==> src/rtl/conv_pkg.sv <==
// ---------------------------------------------------------------------------
// conv_pkg
// Shared definitions for the FastICA convergence checker (conv_err_check).
//   DATA_W   : element width, signed two's complement Q12.13
//   FRAC_W   : fractional bits (informational, no scaling is done)
//   IDX_W    : width of a row-major 4x4 element index
//   NUM_ELEM : number of elements scanned per evaluation
//   ONE_Q13  : 1.0 in Q13
//   conv_state_e : IDLE / SCAN / FIN controller states
//   clamp_nonneg : maps negative (faulty) magnitudes to zero
// ---------------------------------------------------------------------------
package conv_pkg;

    localparam int DATA_W   = 26;
    localparam int FRAC_W   = 13;
    localparam int IDX_W    = 4;
    localparam int NUM_ELEM = 16;

    localparam logic [DATA_W-1:0] ONE_Q13 = 26'd8192;

    typedef enum logic [1:0] {
        ST_IDLE = 2'd0,
        ST_SCAN = 2'd1,
        ST_FIN  = 2'd2
    } conv_state_e;

    // Upstream delivers magnitudes only, so a negative word is an arithmetic
    // fault; treat it as zero error rather than letting it win or lose a compare.
    function automatic logic [DATA_W-1:0] clamp_nonneg(input logic [DATA_W-1:0] v);
        logic [DATA_W-1:0] r;
        if (v[DATA_W-1]) begin
            r = '0;
        end else begin
            r = v;
        end
        return r;
    endfunction

endpackage

==> src/rtl/err_max_cmp.sv <==
// ---------------------------------------------------------------------------
// err_max_cmp
// Combinational step of the running-maximum search: clamps the incoming
// element to >= 0 and replaces the running max only on a strictly greater
// value, so ties keep the earlier (lower) index.
// Ports:
//   elem     in  DATA_W  element under test (signed)
//   elem_idx in  IDX_W   row-major index of elem
//   cur_max  in  DATA_W  running maximum (always >= 0)
//   cur_idx  in  IDX_W   index of the running maximum
//   new_max  out DATA_W  updated maximum
//   new_idx  out IDX_W   updated index
// ---------------------------------------------------------------------------
module err_max_cmp
    import conv_pkg::*;
(
    input  logic [DATA_W-1:0] elem,
    input  logic [IDX_W-1:0]  elem_idx,
    input  logic [DATA_W-1:0] cur_max,
    input  logic [IDX_W-1:0]  cur_idx,
    output logic [DATA_W-1:0] new_max,
    output logic [IDX_W-1:0]  new_idx
);

    logic [DATA_W-1:0] clamped_s;

    // Clamp and strict-greater select of the new running maximum
    always_comb begin
        clamped_s = clamp_nonneg(elem);
        new_max   = cur_max;
        new_idx   = cur_idx;
        if ($signed(clamped_s) > $signed(cur_max)) begin
            new_max = clamped_s;
            new_idx = elem_idx;
        end else begin
            new_max = cur_max;
            new_idx = cur_idx;
        end
    end

endmodule

==> src/rtl/conv_err_check.sv <==
// ---------------------------------------------------------------------------
// conv_err_check
// Convergence checker for the FastICA update loop. On start_conv (sampled in
// IDLE) it snapshots the 16 absolute-error words and the tolerance, scans one
// element per cycle for the largest clamped magnitude, then publishes
// max_err/max_idx and converged = (max <= tol), with a one-cycle done strobe.
// Start-to-done latency is 17 cycles.
//
// Optional feature macro: CONV_ITER_LIMIT_EN
//   defined   : iter_cnt counts consecutive non-converged evaluations,
//               saturating at MAX_ITER; iter_limit flags saturation.
//   undefined : iter_cnt/iter_limit are tied to 0 and clr_iter is ignored.
//
// Ports:
//   clk_conv    in   clock, rising edge
//   rstn_conv   in   asynchronous active-low reset
//   start_conv  in   evaluation request (IDLE only)
//   tol         in   DATA_W signed Q13 tolerance
//   i11..i44    in   DATA_W error elements, row-major (i11 = index 0)
//   clr_iter    in   synchronous clear of the iteration counter
//   busy        out  evaluation in progress
//   done        out  one-cycle result strobe
//   converged   out  last result, max_err <= tol
//   max_err     out  DATA_W largest clamped element
//   max_idx     out  IDX_W index of max_err
//   iter_cnt    out  ITER_W consecutive non-converged evaluations
//   iter_limit  out  iter_cnt == MAX_ITER
// ---------------------------------------------------------------------------
module conv_err_check
    import conv_pkg::*;
#(
    parameter int MAX_ITER = 255,
    parameter int ITER_W   = 8
) (
    input  logic              clk_conv,
    input  logic              rstn_conv,
    input  logic              start_conv,
    input  logic [DATA_W-1:0] tol,
    input  logic [DATA_W-1:0] i11,
    input  logic [DATA_W-1:0] i12,
    input  logic [DATA_W-1:0] i13,
    input  logic [DATA_W-1:0] i14,
    input  logic [DATA_W-1:0] i21,
    input  logic [DATA_W-1:0] i22,
    input  logic [DATA_W-1:0] i23,
    input  logic [DATA_W-1:0] i24,
    input  logic [DATA_W-1:0] i31,
    input  logic [DATA_W-1:0] i32,
    input  logic [DATA_W-1:0] i33,
    input  logic [DATA_W-1:0] i34,
    input  logic [DATA_W-1:0] i41,
    input  logic [DATA_W-1:0] i42,
    input  logic [DATA_W-1:0] i43,
    input  logic [DATA_W-1:0] i44,
    input  logic              clr_iter,
    output logic              busy,
    output logic              done,
    output logic              converged,
    output logic [DATA_W-1:0] max_err,
    output logic [IDX_W-1:0]  max_idx,
    output logic [ITER_W-1:0] iter_cnt,
    output logic              iter_limit
);

    localparam logic [IDX_W-1:0] LAST_IDX = IDX_W'(NUM_ELEM - 1);

    conv_state_e       state_r;
    conv_state_e       state_n;

    logic [DATA_W-1:0] snap_s [NUM_ELEM];
    logic [DATA_W-1:0] elem_r [NUM_ELEM];
    logic [DATA_W-1:0] tol_r;
    logic [DATA_W-1:0] run_max_r;
    logic [IDX_W-1:0]  run_idx_r;
    logic [IDX_W-1:0]  idx_r;
    logic [DATA_W-1:0] cmp_max_s;
    logic [IDX_W-1:0]  cmp_idx_s;
    logic              conv_s;

    logic              busy_r;
    logic              done_r;
    logic              conv_r;
    logic [DATA_W-1:0] max_err_r;
    logic [IDX_W-1:0]  max_idx_r;

    // Row-major view of the input matrix
    always_comb begin
        snap_s[0]  = i11;  snap_s[1]  = i12;  snap_s[2]  = i13;  snap_s[3]  = i14;
        snap_s[4]  = i21;  snap_s[5]  = i22;  snap_s[6]  = i23;  snap_s[7]  = i24;
        snap_s[8]  = i31;  snap_s[9]  = i32;  snap_s[10] = i33;  snap_s[11] = i34;
        snap_s[12] = i41;  snap_s[13] = i42;  snap_s[14] = i43;  snap_s[15] = i44;
    end

    err_max_cmp u_cmp (
        .elem     (elem_r[idx_r]),
        .elem_idx (idx_r),
        .cur_max  (run_max_r),
        .cur_idx  (run_idx_r),
        .new_max  (cmp_max_s),
        .new_idx  (cmp_idx_s)
    );

    // run_max_r is never negative, so a negative tolerance only passes when
    // it is not below the (zero) maximum, which the signed compare handles.
    assign conv_s = ($signed(run_max_r) <= $signed(tol_r));

    // FSM state register
    always_ff @(posedge clk_conv or negedge rstn_conv) begin
        if (!rstn_conv) begin
            state_r <= ST_IDLE;
        end else begin
            state_r <= state_n;
        end
    end

    // FSM next-state logic
    always_comb begin
        state_n = state_r;
        case (state_r)
            ST_IDLE: begin
                if (start_conv) begin
                    state_n = ST_SCAN;
                end else begin
                    state_n = ST_IDLE;
                end
            end
            ST_SCAN: begin
                if (idx_r == LAST_IDX) begin
                    state_n = ST_FIN;
                end else begin
                    state_n = ST_SCAN;
                end
            end
            ST_FIN:  state_n = ST_IDLE;
            default: state_n = ST_IDLE;
        endcase
    end

    // Snapshot and scan datapath
    always_ff @(posedge clk_conv or negedge rstn_conv) begin
        if (!rstn_conv) begin
            for (int k = 0; k < NUM_ELEM; k++) begin
                elem_r[k] <= '0;
            end
            tol_r     <= '0;
            run_max_r <= '0;
            run_idx_r <= '0;
            idx_r     <= '0;
        end else begin
            case (state_r)
                ST_IDLE: begin
                    if (start_conv) begin
                        for (int k = 0; k < NUM_ELEM; k++) begin
                            elem_r[k] <= snap_s[k];
                        end
                        tol_r     <= tol;
                        run_max_r <= '0;
                        run_idx_r <= '0;
                        idx_r     <= '0;
                    end
                end
                ST_SCAN: begin
                    run_max_r <= cmp_max_s;
                    run_idx_r <= cmp_idx_s;
                    idx_r     <= idx_r + 4'd1;
                end
                default: begin
                    idx_r <= idx_r;
                end
            endcase
        end
    end

    // Status and result registers
    always_ff @(posedge clk_conv or negedge rstn_conv) begin
        if (!rstn_conv) begin
            busy_r    <= 1'b0;
            done_r    <= 1'b0;
            conv_r    <= 1'b0;
            max_err_r <= '0;
            max_idx_r <= '0;
        end else begin
            done_r <= (state_r == ST_FIN);
            case (state_r)
                ST_IDLE: begin
                    if (start_conv) begin
                        busy_r <= 1'b1;
                    end
                end
                ST_FIN: begin
                    busy_r    <= 1'b0;
                    conv_r    <= conv_s;
                    max_err_r <= run_max_r;
                    max_idx_r <= run_idx_r;
                end
                default: begin
                    busy_r <= busy_r;
                end
            endcase
        end
    end

    assign busy      = busy_r;
    assign done      = done_r;
    assign converged = conv_r;
    assign max_err   = max_err_r;
    assign max_idx   = max_idx_r;

`ifdef CONV_ITER_LIMIT_EN
    localparam logic [ITER_W-1:0] MAX_ITER_V = ITER_W'(MAX_ITER);

    logic [ITER_W-1:0] iter_r;
    logic [ITER_W-1:0] iter_n;
    logic              limit_r;

    // Iteration counter next value; an external clear beats the FIN update
    always_comb begin
        iter_n = iter_r;
        if (clr_iter) begin
            iter_n = '0;
        end else if (state_r == ST_FIN) begin
            if (conv_s) begin
                iter_n = '0;
            end else if (iter_r == MAX_ITER_V) begin
                iter_n = iter_r;
            end else begin
                iter_n = iter_r + 1'b1;
            end
        end else begin
            iter_n = iter_r;
        end
    end

    // Counter and limit flag; the flag compares the value being loaded so
    // both outputs change on the same edge
    always_ff @(posedge clk_conv or negedge rstn_conv) begin
        if (!rstn_conv) begin
            iter_r  <= '0;
            limit_r <= 1'b0;
        end else begin
            iter_r  <= iter_n;
            limit_r <= (iter_n == MAX_ITER_V);
        end
    end

    assign iter_cnt   = iter_r;
    assign iter_limit = limit_r;
`else
    logic unused_clr_iter;

    assign unused_clr_iter = clr_iter;
    assign iter_cnt        = '0;
    assign iter_limit      = 1'b0;
`endif

endmodule

==> config.mk <==
export PLATFORM = asap7
export DESIGN_NAME = conv_err_check
export DESIGN_NICKNAME = d
export VERILOG_FILES = /design/src/rtl/conv_pkg.sv /design/src/rtl/err_max_cmp.sv /design/src/rtl/conv_err_check.sv
export SDC_FILE = /design/constraint.sdc
export NUM_CORES = 1
export LEC_CHECK = 0
export BUFFER_PORTS_ARGS = -buffer_cell BUFx2_ASAP7_75t_R
export CORE_MARGIN = 1
export CORE_UTILIZATION = 53
export CORNER = BC
export CTS_CLUSTER_DIAMETER = 10
export DETAILED_ROUTE_END_ITERATION = 16
export PLACE_DENSITY = 0.79
export SETUP_SLACK_MARGIN = 2.0
export SYNTH_ARGS = -nofsm -noshare
export SYNTH_HDL_FRONTEND = slang
export SYNTH_SLANG_ARGS = --single-unit
==> constraint.sdc <==
# times in ps, capacitances in fF
create_clock -name clk_conv -period 350 [get_ports clk_conv]
set_input_delay 17.5 -clock clk_conv [delete_from_list [all_inputs] [get_ports clk_conv]]
set_output_delay 17.5 -clock clk_conv [all_outputs]
set_load 1 [all_outputs]
==> parameters.txt, run 1 <==
Parameter                              Value

Final layout
  Antenna diode count ... 0
  # nets final ... 6149
  Relative area change from synthesis to final layout ... 54.0%
  Final standard cell count with taps included and fillers excluded ... 5982
  Share of post-route cells with drive strength above 1 ... 54.7%
  Core occupancy in the finished layout ... 82.6%

Setup path
  Largest stage delay on the critical path ... 47 ps
  Top fanout value on the critical path ... 8
  Cell-by-cell trace of the critical path ... BUFx6f -> BUFx6f -> NAND2x2 -> OA211x2 -> OR3x2 -> BUFx6f -> AO221x1 -> NAND2x1 -> XNOR2x2 -> AND4x1 -> AND5x1 -> AO21x2 -> BUFx6f -> BUFx12f -> AO211x2 -> AND4x1
  Count of buffer and inverter cells on the critical path ... 5
  Standard cell with the maximum stage delay on the critical path ... DFFASRHQNx1_ASAP7_75t_R
  Type of the setup path with the least slack ... flip-flop to flip-flop
  Arrival time at the worst endpoint ... 476 ps
  Data required time of the worst path ... 412 ps
  Category of cells accounting for the largest share of critical-path delay ... simple AND/OR/NAND/NOR gates
  Startpoint type of the worst setup path ... flip-flop
  Reg-to-Reg Start ... idx_r[0]
  Dominant cell type by count on the critical path ... BUFx6f_ASAP7_75t_R
  R2r setup slk ... -64 ps
  Cells on worst reg2reg path ... 16
  RR Endpoint ... run_idx_r[0]
  Setup crit end kind ... flip-flop

Power
  Worst ir drop on vdd ... 15400 uV
  PwrDens ... 28200 nW/um2
  Static Leakage ... 0.336 uW

Timing
  Final count of pins violating max slew ... 0
  PnR worst setup slack ... -64.0 ps
  Worst hold slack ... -20.8 ps
  # setup viols final ... 29
  Least-Margin Pin Slew ... 233 ps
  Worst slew margin relative to its limit ... 27.2%
  Min cycle time layout ... 414 ps
  Final-layout setup total negative slack ... -1729 ps
  Post-Route Skew ... 15.0 ps
  Fmax ... 2.42 GHz
  Ratio of final minimum period to clock period ... 118%
  Hold violation total from the final report ... 146
  RSZ-0062 raised after global routing ... yes

Route
  Antenna-violating nets left ... 0
  Vias per inst ... 7.67
  WL/cell ... 2.96 um
  First-pass iteration count of the detailed router ... 6
  Via Count ... 45.9k
  1st-iter DRT viols ... 1414
  DRC errors left ... 0
  Total wire length after detailed routing ... 17.7 mm

CTS
  Sink count of the clock tree ... 509
  CTS tree ... done
  Total CTS buffers ... 30
  Clock Latency Late Sink ... 88 ps
  Deepest clock path buffer count ... 3
  Clock Tree Root ... BUFx8_ASAP7_75t_R
  Clock-pin slew reported for the worst setup and hold paths after clock tree synthesis ... 28 ps
  Max H-tree Level ... 1

Synth
  Unique masters post-synth ... 48
  Share of async-settable or async-resettable flops after synthesis ... 100%
  Synthesized flop and latch total ... 509
  Sequential fraction of the synthesis area ... 47.1%
  Synthesis warning total ... 1
  Mapped Cells ... 2852
  Commonest register cell after synthesis ... DFFASRHQNx1_ASAP7_75t_R
  Avg Synthesized Cell Area ... 0.144 um2
  Post-synthesis instance area ... 410 um2

Hold path
  Hold Path Class ... input port to flip-flop
  Worst Hold Path Cells ... 5
  Worst hold path startpoint ... i44[7]
  End of the worst hold path ... elem_r[7]

Global route
  Aggregate global routing overflow ... 0
  Largest net degree at the start of global routing ... 97
  Via count of the first global-routing pass ... 33.8k
  First-pass GRT wire length ... 19.4 mm
  Total Routing Usage GR ... 17.5%

Run status
  Failing checks ... negative hold slack, negative setup slack
  Outcome ... complete, but fails checks

Placed design
  Total placed cells including tap cells ... 4055
  Number of I/O port buffers ... 476
  Weighted congestion at the end of routability-driven global placement ... 0.628
  Placed wire-length estimate ... 8.95 mm

Floorplanning
  Die Y-Extent ... 29.8 um
  I/O pin cnt ... 488
  Effective utilization at floorplan ... 53.6%
  Die extent in x ... 29.8 um
  Cell row count ... 102
  Area enclosed by the die boundary ... 888 um2
  Floorplan core area ... 764 um2

Job
  # Max-Cap Violations ... 0
==> final cells by class <==
| class | instances | area (um2) |
|---|---|---|
| clock buffers | 37 | 10.5 |
| well taps | 256 | 7.46 |
| fillers | 2355 | 133 |
| tie cells | 519 | 22.7 |
| flip-flops and latches | 509 | 193 |
| repair buffers | 2540 | 195 |
| clock inverters | 18 | 3.63 |
| inverters | 195 | 8.59 |
| multi-input cells | 1908 | 190 |
==> metal layers <==
metal  share of wire, %  GRT usage, %  wire length, um  vias to the layer above
M1                    -             -                -                    14849
M2                   22          37.1             3950                    22889
M3                   50          36.6             8850                     6651
M4                   17          5.53             3040                     1363
M5                  9.8          6.52             1740                       65
M6                 0.22             0               39                       37
M7                 0.53        0.0934               94                        -
==> where the power goes <==
group	total, uW	internal (uW)	switching (uW)
Clock	1850	908	939
Combinational	11300	6100	5170
Sequential	4700	3730	968
Total	17800	10700	7070
==> through the flow <==
stage / worst slack (ps) / power (uW) / area, um2
after global placement: -48.6 / 13200 / 477
after CTS: -49.7 / 16200 / 557
after detailed placement: -52.9 / 13300 / 477
after floorplan: -42.2 / 11600 / 433
after global routing: -63.3 / 18000 / 631
final: -64.0 / 17800 / 631
==> registers in the layout (all words and copies together) (netlist names), 2 cells and up <==
register,flops
run_idx_r,4
max_idx,4
tol_r,26
max_err,25
idx_r,4
state_r,2
elem_r,416
run_max_r,25
==> worst register-to-register path, delay by kind of cell (launching register included) <==
family	cells	stage delay, ps
AO/OA/AOI/OAI	4	105
XOR/XNOR	1	23
buffers and inverters	5	91
flip-flops	1	47
AND/OR/NAND/NOR	6	130
==> cell families after synthesis <==
logic type,after synthesis,synth area share [%]
AOI/OAI and AO/OA,970,25.1
and+or+nand+nor,895,19.6
DFF,509,47.1
buffers and inverters,435,6.68
xor gates and xnor gates,32,1.26
adders and majority gates,9,0.288
other,2,0.0213
==> synth_stat cells, types with 2 or more instances <==
master | instances | share of area, %
AND2x2_ASAP7_75t_R | 235 | 5.0
AND3x1_ASAP7_75t_R | 13 | 0.28
AND4x1_ASAP7_75t_R | 33 | 0.82
AND5x1_ASAP7_75t_R | 4 | 0.11
AO211x2_ASAP7_75t_R | 30 | 1.7
AO21x1_ASAP7_75t_R | 572 | 12
AO221x1_ASAP7_75t_R | 22 | 0.78
AO222x2_ASAP7_75t_R | 2 | 0.085
AO22x1_ASAP7_75t_R | 10 | 0.32
AO31x2_ASAP7_75t_R | 2 | 0.11
AO32x1_ASAP7_75t_R | 3 | 0.085
AO33x2_ASAP7_75t_R | 2 | 0.071
AOI211x1_ASAP7_75t_R | 2 | 0.085
AOI21x1_ASAP7_75t_R | 55 | 1.6
AOI221x1_ASAP7_75t_R | 10 | 0.50
AOI22x1_ASAP7_75t_R | 14 | 0.50
BUFx12f_ASAP7_75t_R | 3 | 0.19
BUFx2_ASAP7_75t_R | 205 | 3.6
BUFx3_ASAP7_75t_R | 26 | 0.56
BUFx4f_ASAP7_75t_R | 2 | 0.057
BUFx6f_ASAP7_75t_R | 4 | 0.14
DFFASRHQNx1_ASAP7_75t_R | 509 | 47
INVx1_ASAP7_75t_R | 194 | 2.1
MAJx2_ASAP7_75t_R | 9 | 0.29
NAND2x1_ASAP7_75t_R | 132 | 2.8
NOR2x1_ASAP7_75t_R | 347 | 7.4
OA211x2_ASAP7_75t_R | 103 | 2.9
OA21x2_ASAP7_75t_R | 63 | 1.6
OA22x2_ASAP7_75t_R | 21 | 0.75
OAI21x1_ASAP7_75t_R | 42 | 1.2
OAI22x1_ASAP7_75t_R | 15 | 0.53
OR2x2_ASAP7_75t_R | 20 | 0.43
OR3x1_ASAP7_75t_R | 72 | 1.5
OR3x2_ASAP7_75t_R | 4 | 0.10
OR5x1_ASAP7_75t_R | 30 | 0.85
XNOR2x2_ASAP7_75t_R | 30 | 1.2
==> worst max path at each step <==
stage | start | end | slack [ps] | cells past startpoint
after floorplan | idx_r[0] | run_idx_r[0] | -42 | 16
after global placement | idx_r[0] | run_idx_r[0] | -49 | 15
after detailed placement | idx_r[0] | run_idx_r[2] | -53 | 15
after CTS | idx_r[0] | run_idx_r[2] | -50 | 16
after global routing | idx_r[0] | run_idx_r[2] | -63 | 16
final | idx_r[0] | run_idx_r[0] | -64 | 16
==> cell usage in the layout (no fill, tap or decap), types with 21 or more instances in the layout <==
| cell | netlist | final |
|---|---|---|
| AO211x2_ASAP7_75t_R | 30 | 30 |
| NOR2x1_ASAP7_75t_R | 347 | 347 |
| OR5x1_ASAP7_75t_R | 30 | 30 |
| BUFx3_ASAP7_75t_R | 26 | 144 |
| TIEHIx1_ASAP7_75t_R | 1 | 509 |
| OA211x2_ASAP7_75t_R | 103 | 103 |
| OAI21x1_ASAP7_75t_R | 42 | 42 |
| BUFx6f_ASAP7_75t_R | 4 | 78 |
| AO21x1_ASAP7_75t_R | 572 | 571 |
| BUFx16f_ASAP7_75t_R | 0 | 27 |
| INVx1_ASAP7_75t_R | 194 | 194 |
| AND4x1_ASAP7_75t_R | 33 | 33 |
| NAND2x1_ASAP7_75t_R | 132 | 127 |
| BUFx2_ASAP7_75t_R | 205 | 2304 |
| OR3x1_ASAP7_75t_R | 72 | 72 |
| OA22x2_ASAP7_75t_R | 21 | 21 |
| AND2x2_ASAP7_75t_R | 235 | 235 |
| XNOR2x2_ASAP7_75t_R | 30 | 30 |
| DFFASRHQNx1_ASAP7_75t_R | 509 | 509 |
| AOI21x1_ASAP7_75t_R | 55 | 55 |
| AO221x1_ASAP7_75t_R | 22 | 22 |
| OA21x2_ASAP7_75t_R | 63 | 63 |
==> timing repair <==
action | in CTS | in global routing
resized for setup | 59 | 9
setup endpoints to repair | 29 | 29
setup buffers | 23 | 8
cloned | 11 | 2
pin swaps | 30 | 36
hold buffers | 830 | 998
hold endpoints to repair | 751 | 447
Note: power is estimated with default switching activity, not from simulation.
==> run 2, diff against run 1 <==
Settings changed: CORE_UTILIZATION 53 to 55.
Clock period 350 ps to 450 ps, I/O delays scaled along.
==> run 2 against run 1 <==
The flow still finishes with violations (negative hold slack, negative setup slack). Highest routed layer unchanged. Hold slack improved by 5.6 ps. Clock power down 22%. Worst setup slack improved by 49 ps. Clock skew is essentially flat. Sequential cell count unchanged. Register-to-register slack better by 49 ps. Combinational power is 29% lower. Global-route usage is 0.54 points lower.
==> parameters.txt, run 2 (synthesis results as in run 1) <==
Parameter                              Value

Power
  Internal power contribution ... 7870 uW
  Clock power share ... 11.0%
  Worst ir drop on vdd ... 13400 uV
  PwrDens ... 21300 nW/um2
  Sequential Power Share ... 27.6%
  Static Leakage ... 0.321 uW
  Combinational cell fraction of total power ... 61.4%
  Total Power Consumption ... 13100 uW
  Net switching component of the power ... 5230 uW
  Net switching share of the total power ... 39.9%

CTS
  Clock-pin slew reported for the worst setup and hold paths after clock tree synthesis ... 16 ps
  Max H-tree Level ... 1
  Deepest clock path buffer count ... 3
  CTS tree ... done
  Clock Latency Late Sink ... 89 ps
  Total CTS buffers ... 30
  Sink count of the clock tree ... 509
  Clock Tree Root ... BUFx8_ASAP7_75t_R

Placed design
  Placed wire-length estimate ... 8.21 mm
  Weighted congestion at the end of routability-driven global placement ... 0.598
  Number of I/O port buffers ... 476
  Worst setup timing slack at the placement stage ... 4.71 ps

Floorplanning
  Cell row count ... 100
  I/O pin cnt ... 488
  Area enclosed by the die boundary ... 858 um2
  Die extent in x ... 29.3 um
  Floorplan core area ... 735 um2
  Effective utilization at floorplan ... 55.8%
  Die Y-Extent ... 29.3 um

Timing
  PnR worst setup slack ... -15.3 ps
  Least-Margin Pin Slew ... 265 ps
  Worst slew margin relative to its limit ... 17.3%
  Hold violation total from the final report ... 143
  Ratio of final minimum period to clock period ... 103%
  Final count of pins violating max slew ... 0
  Fmax ... 2.15 GHz
  Final-layout setup total negative slack ... -215 ps
  Min cycle time layout ... 465 ps
  # setup viols final ... 27
  Worst hold slack ... -15.2 ps
  Post-Route Skew ... 14.9 ps

Route
  First-pass iteration count of the detailed router ... 5
  WL/cell ... 2.83 um
  DRC errors left ... 0
  M4 WL post-DR ... 2.71 mm
  Total wire length after detailed routing ... 16.4 mm
  Wire length the detailed router placed on M2 ... 3.96 mm
  1st-iter DRT viols ... 1139
  Vias per inst ... 7.55
  Antenna-violating nets left ... 0
  Via Count ... 43.8k
  M3 Routed Length ... 8.36 mm

Global route
  Global Route M3 Usage ... 35.9%
  Largest net degree at the start of global routing ... 91
  Total Routing Usage GR ... 16.9%
  GRT M4 Usage ... 4.89%
  Aggregate global routing overflow ... 0
  M2 Track Usage GR ... 36.9%
  Gr busiest metal ... M2
  First-pass GRT wire length ... 18.3 mm
  Via count of the first global-routing pass ... 32.1k

Final layout
  Top library cells by usage in the layout, fill and taps aside ... 2249 x BUFx2_ASAP7_75t_R, 572 x AO21x1_ASAP7_75t_R, 509 x DFFASRHQNx1_ASAP7_75t_R, 509 x TIEHIx1_ASAP7_75t_R, 347 x NOR2x1_ASAP7_75t_R
  Largest registers ... elem_r (416), tol_r (26)
  Number of flip-flops in the largest register ... 416
  Antenna diode count ... 0
  Register ranked first by flip-flop count ... elem_r
  # nets final ... 5974
  Core occupancy in the finished layout ... 83.6%
  Most common cell after layout, fill and taps aside ... BUFx2_ASAP7_75t_R
  Share of post-route cells with drive strength above 1 ... 53.2%
  Relative area change from synthesis to final layout ... 49.9%

Setup path
  Top fanout value on the critical path ... 33
  RR Endpoint ... run_max_r[16]
  Reg-to-Reg Start ... idx_r[0]
  Setup crit end kind ... flip-flop
  Type of the setup path with the least slack ... flip-flop to flip-flop
  Data required time of the worst path ... 517 ps
  R2r setup slk ... -15 ps
  Startpoint type of the worst setup path ... flip-flop
  Arrival time at the worst endpoint ... 532 ps
  Cells on worst reg2reg path ... 15

Hold path
  Worst hold path startpoint ... i41[7]
  Hold Path Class ... input port to flip-flop
  Worst Hold Path Cells ... 5
  End of the worst hold path ... elem_r[85]

Job
  # Max-Cap Violations ... 0

Run status
  Outcome ... complete, but fails checks
  Failing checks ... negative hold slack, negative setup slack
-- run 2: changes by cell type in the layout (fill, tap and decap cells not counted), sizes merged --
cell,change
INV,+2
AND3,-1
BUF,-175
AO21,-1
OA21,+1
-- run 2: critical path: stages, from the launching register on --
cell and delay [ps]:
DFFASRHQNx1_ASAP7_75t_R 54, BUFx12_ASAP7_75t_R 27, INVx11_ASAP7_75t_R 11, BUFx12f_ASAP7_75t_R 17
BUFx12f_ASAP7_75t_R 27, AO21x1_ASAP7_75t_R 15, OA22x2_ASAP7_75t_R 22, AO221x1_ASAP7_75t_R 30
NAND2x1_ASAP7_75t_R 15, XNOR2x2_ASAP7_75t_R 23, AND4x2_ASAP7_75t_R 30, AND5x1_ASAP7_75t_R 31
AO21x2_ASAP7_75t_R 21, BUFx10_ASAP7_75t_R 21, AO211x2_ASAP7_75t_R 29, AND4x1_ASAP7_75t_R 20
-- run 2: what timing repair did --
| item | in CTS | in global routing |
|---|---|---|
| hold endpoints to repair | 541 | 446 |
| cloned | 1 | 4 |
| hold buffers | 805 | 968 |
| pin swaps | 0 | 8 |
| setup buffers | 0 | 17 |
| setup endpoints to repair | 13 | 29 |
-- run 2: power by group through the flow --
stage	Combinational, uW	Clock [uW]	Sequential, uW
after floorplan	5540	0	3470
after global placement	6250	0	3550
after detailed placement	6310	0	3560
after CTS	7020	1410	3520
after global routing	8200	1470	3630
final	8050	1440	3610
-- run 2: stage by stage --
| stage | area [um2] | hold slack [ps] | std cells |
|---|---|---|---|
| CTS | 540 | -49.0 | 4814 |
| finish | 614 | -15.2 | 5803 |
| global route | 614 | -15.9 | 5803 |
| floorplan | 432 | 5.60 | 3369 |
| global placement | 467 | 37.2 | 3952 |
| detailed placement | 467 | 36.8 | 3952 |
-- run 2: worst max path at each step --
stage,from,end,slack [ps]
after floorplan,idx_r[0],run_idx_r[0],55
after global placement,idx_r[0],run_max_r[3],8
after detailed placement,idx_r[0],run_idx_r[0],5
after CTS,idx_r[0],run_max_r[5],3
after global routing,idx_r[0],run_max_r[16],-7
final,idx_r[0],run_max_r[16],-15
-- run 2: cell type report --
| type | count | area, um2 |
|---|---|---|
| Tie cell | 519 | 22.7 |
| Sequential cell | 509 | 193 |
| Multi-Input combinational cell | 1907 | 190 |
| Tap cell | 251 | 7.32 |
| Clock inverter | 20 | 4.11 |
| Timing Repair Buffer | 2366 | 178 |
| Inverter | 195 | 8.69 |
| Clock buffer | 36 | 10.2 |
| Fill cell | 2399 | 121 |
-- run 2: layer usage --
metal / part of all wire [%] / vias up
M2: 24 / 22293
M6: 0.13 / 12
M4: 17 / 987
M5: 8.1 / 37
M3: 51 / 6001
M7: 0.15 / -
M1: - / 14498
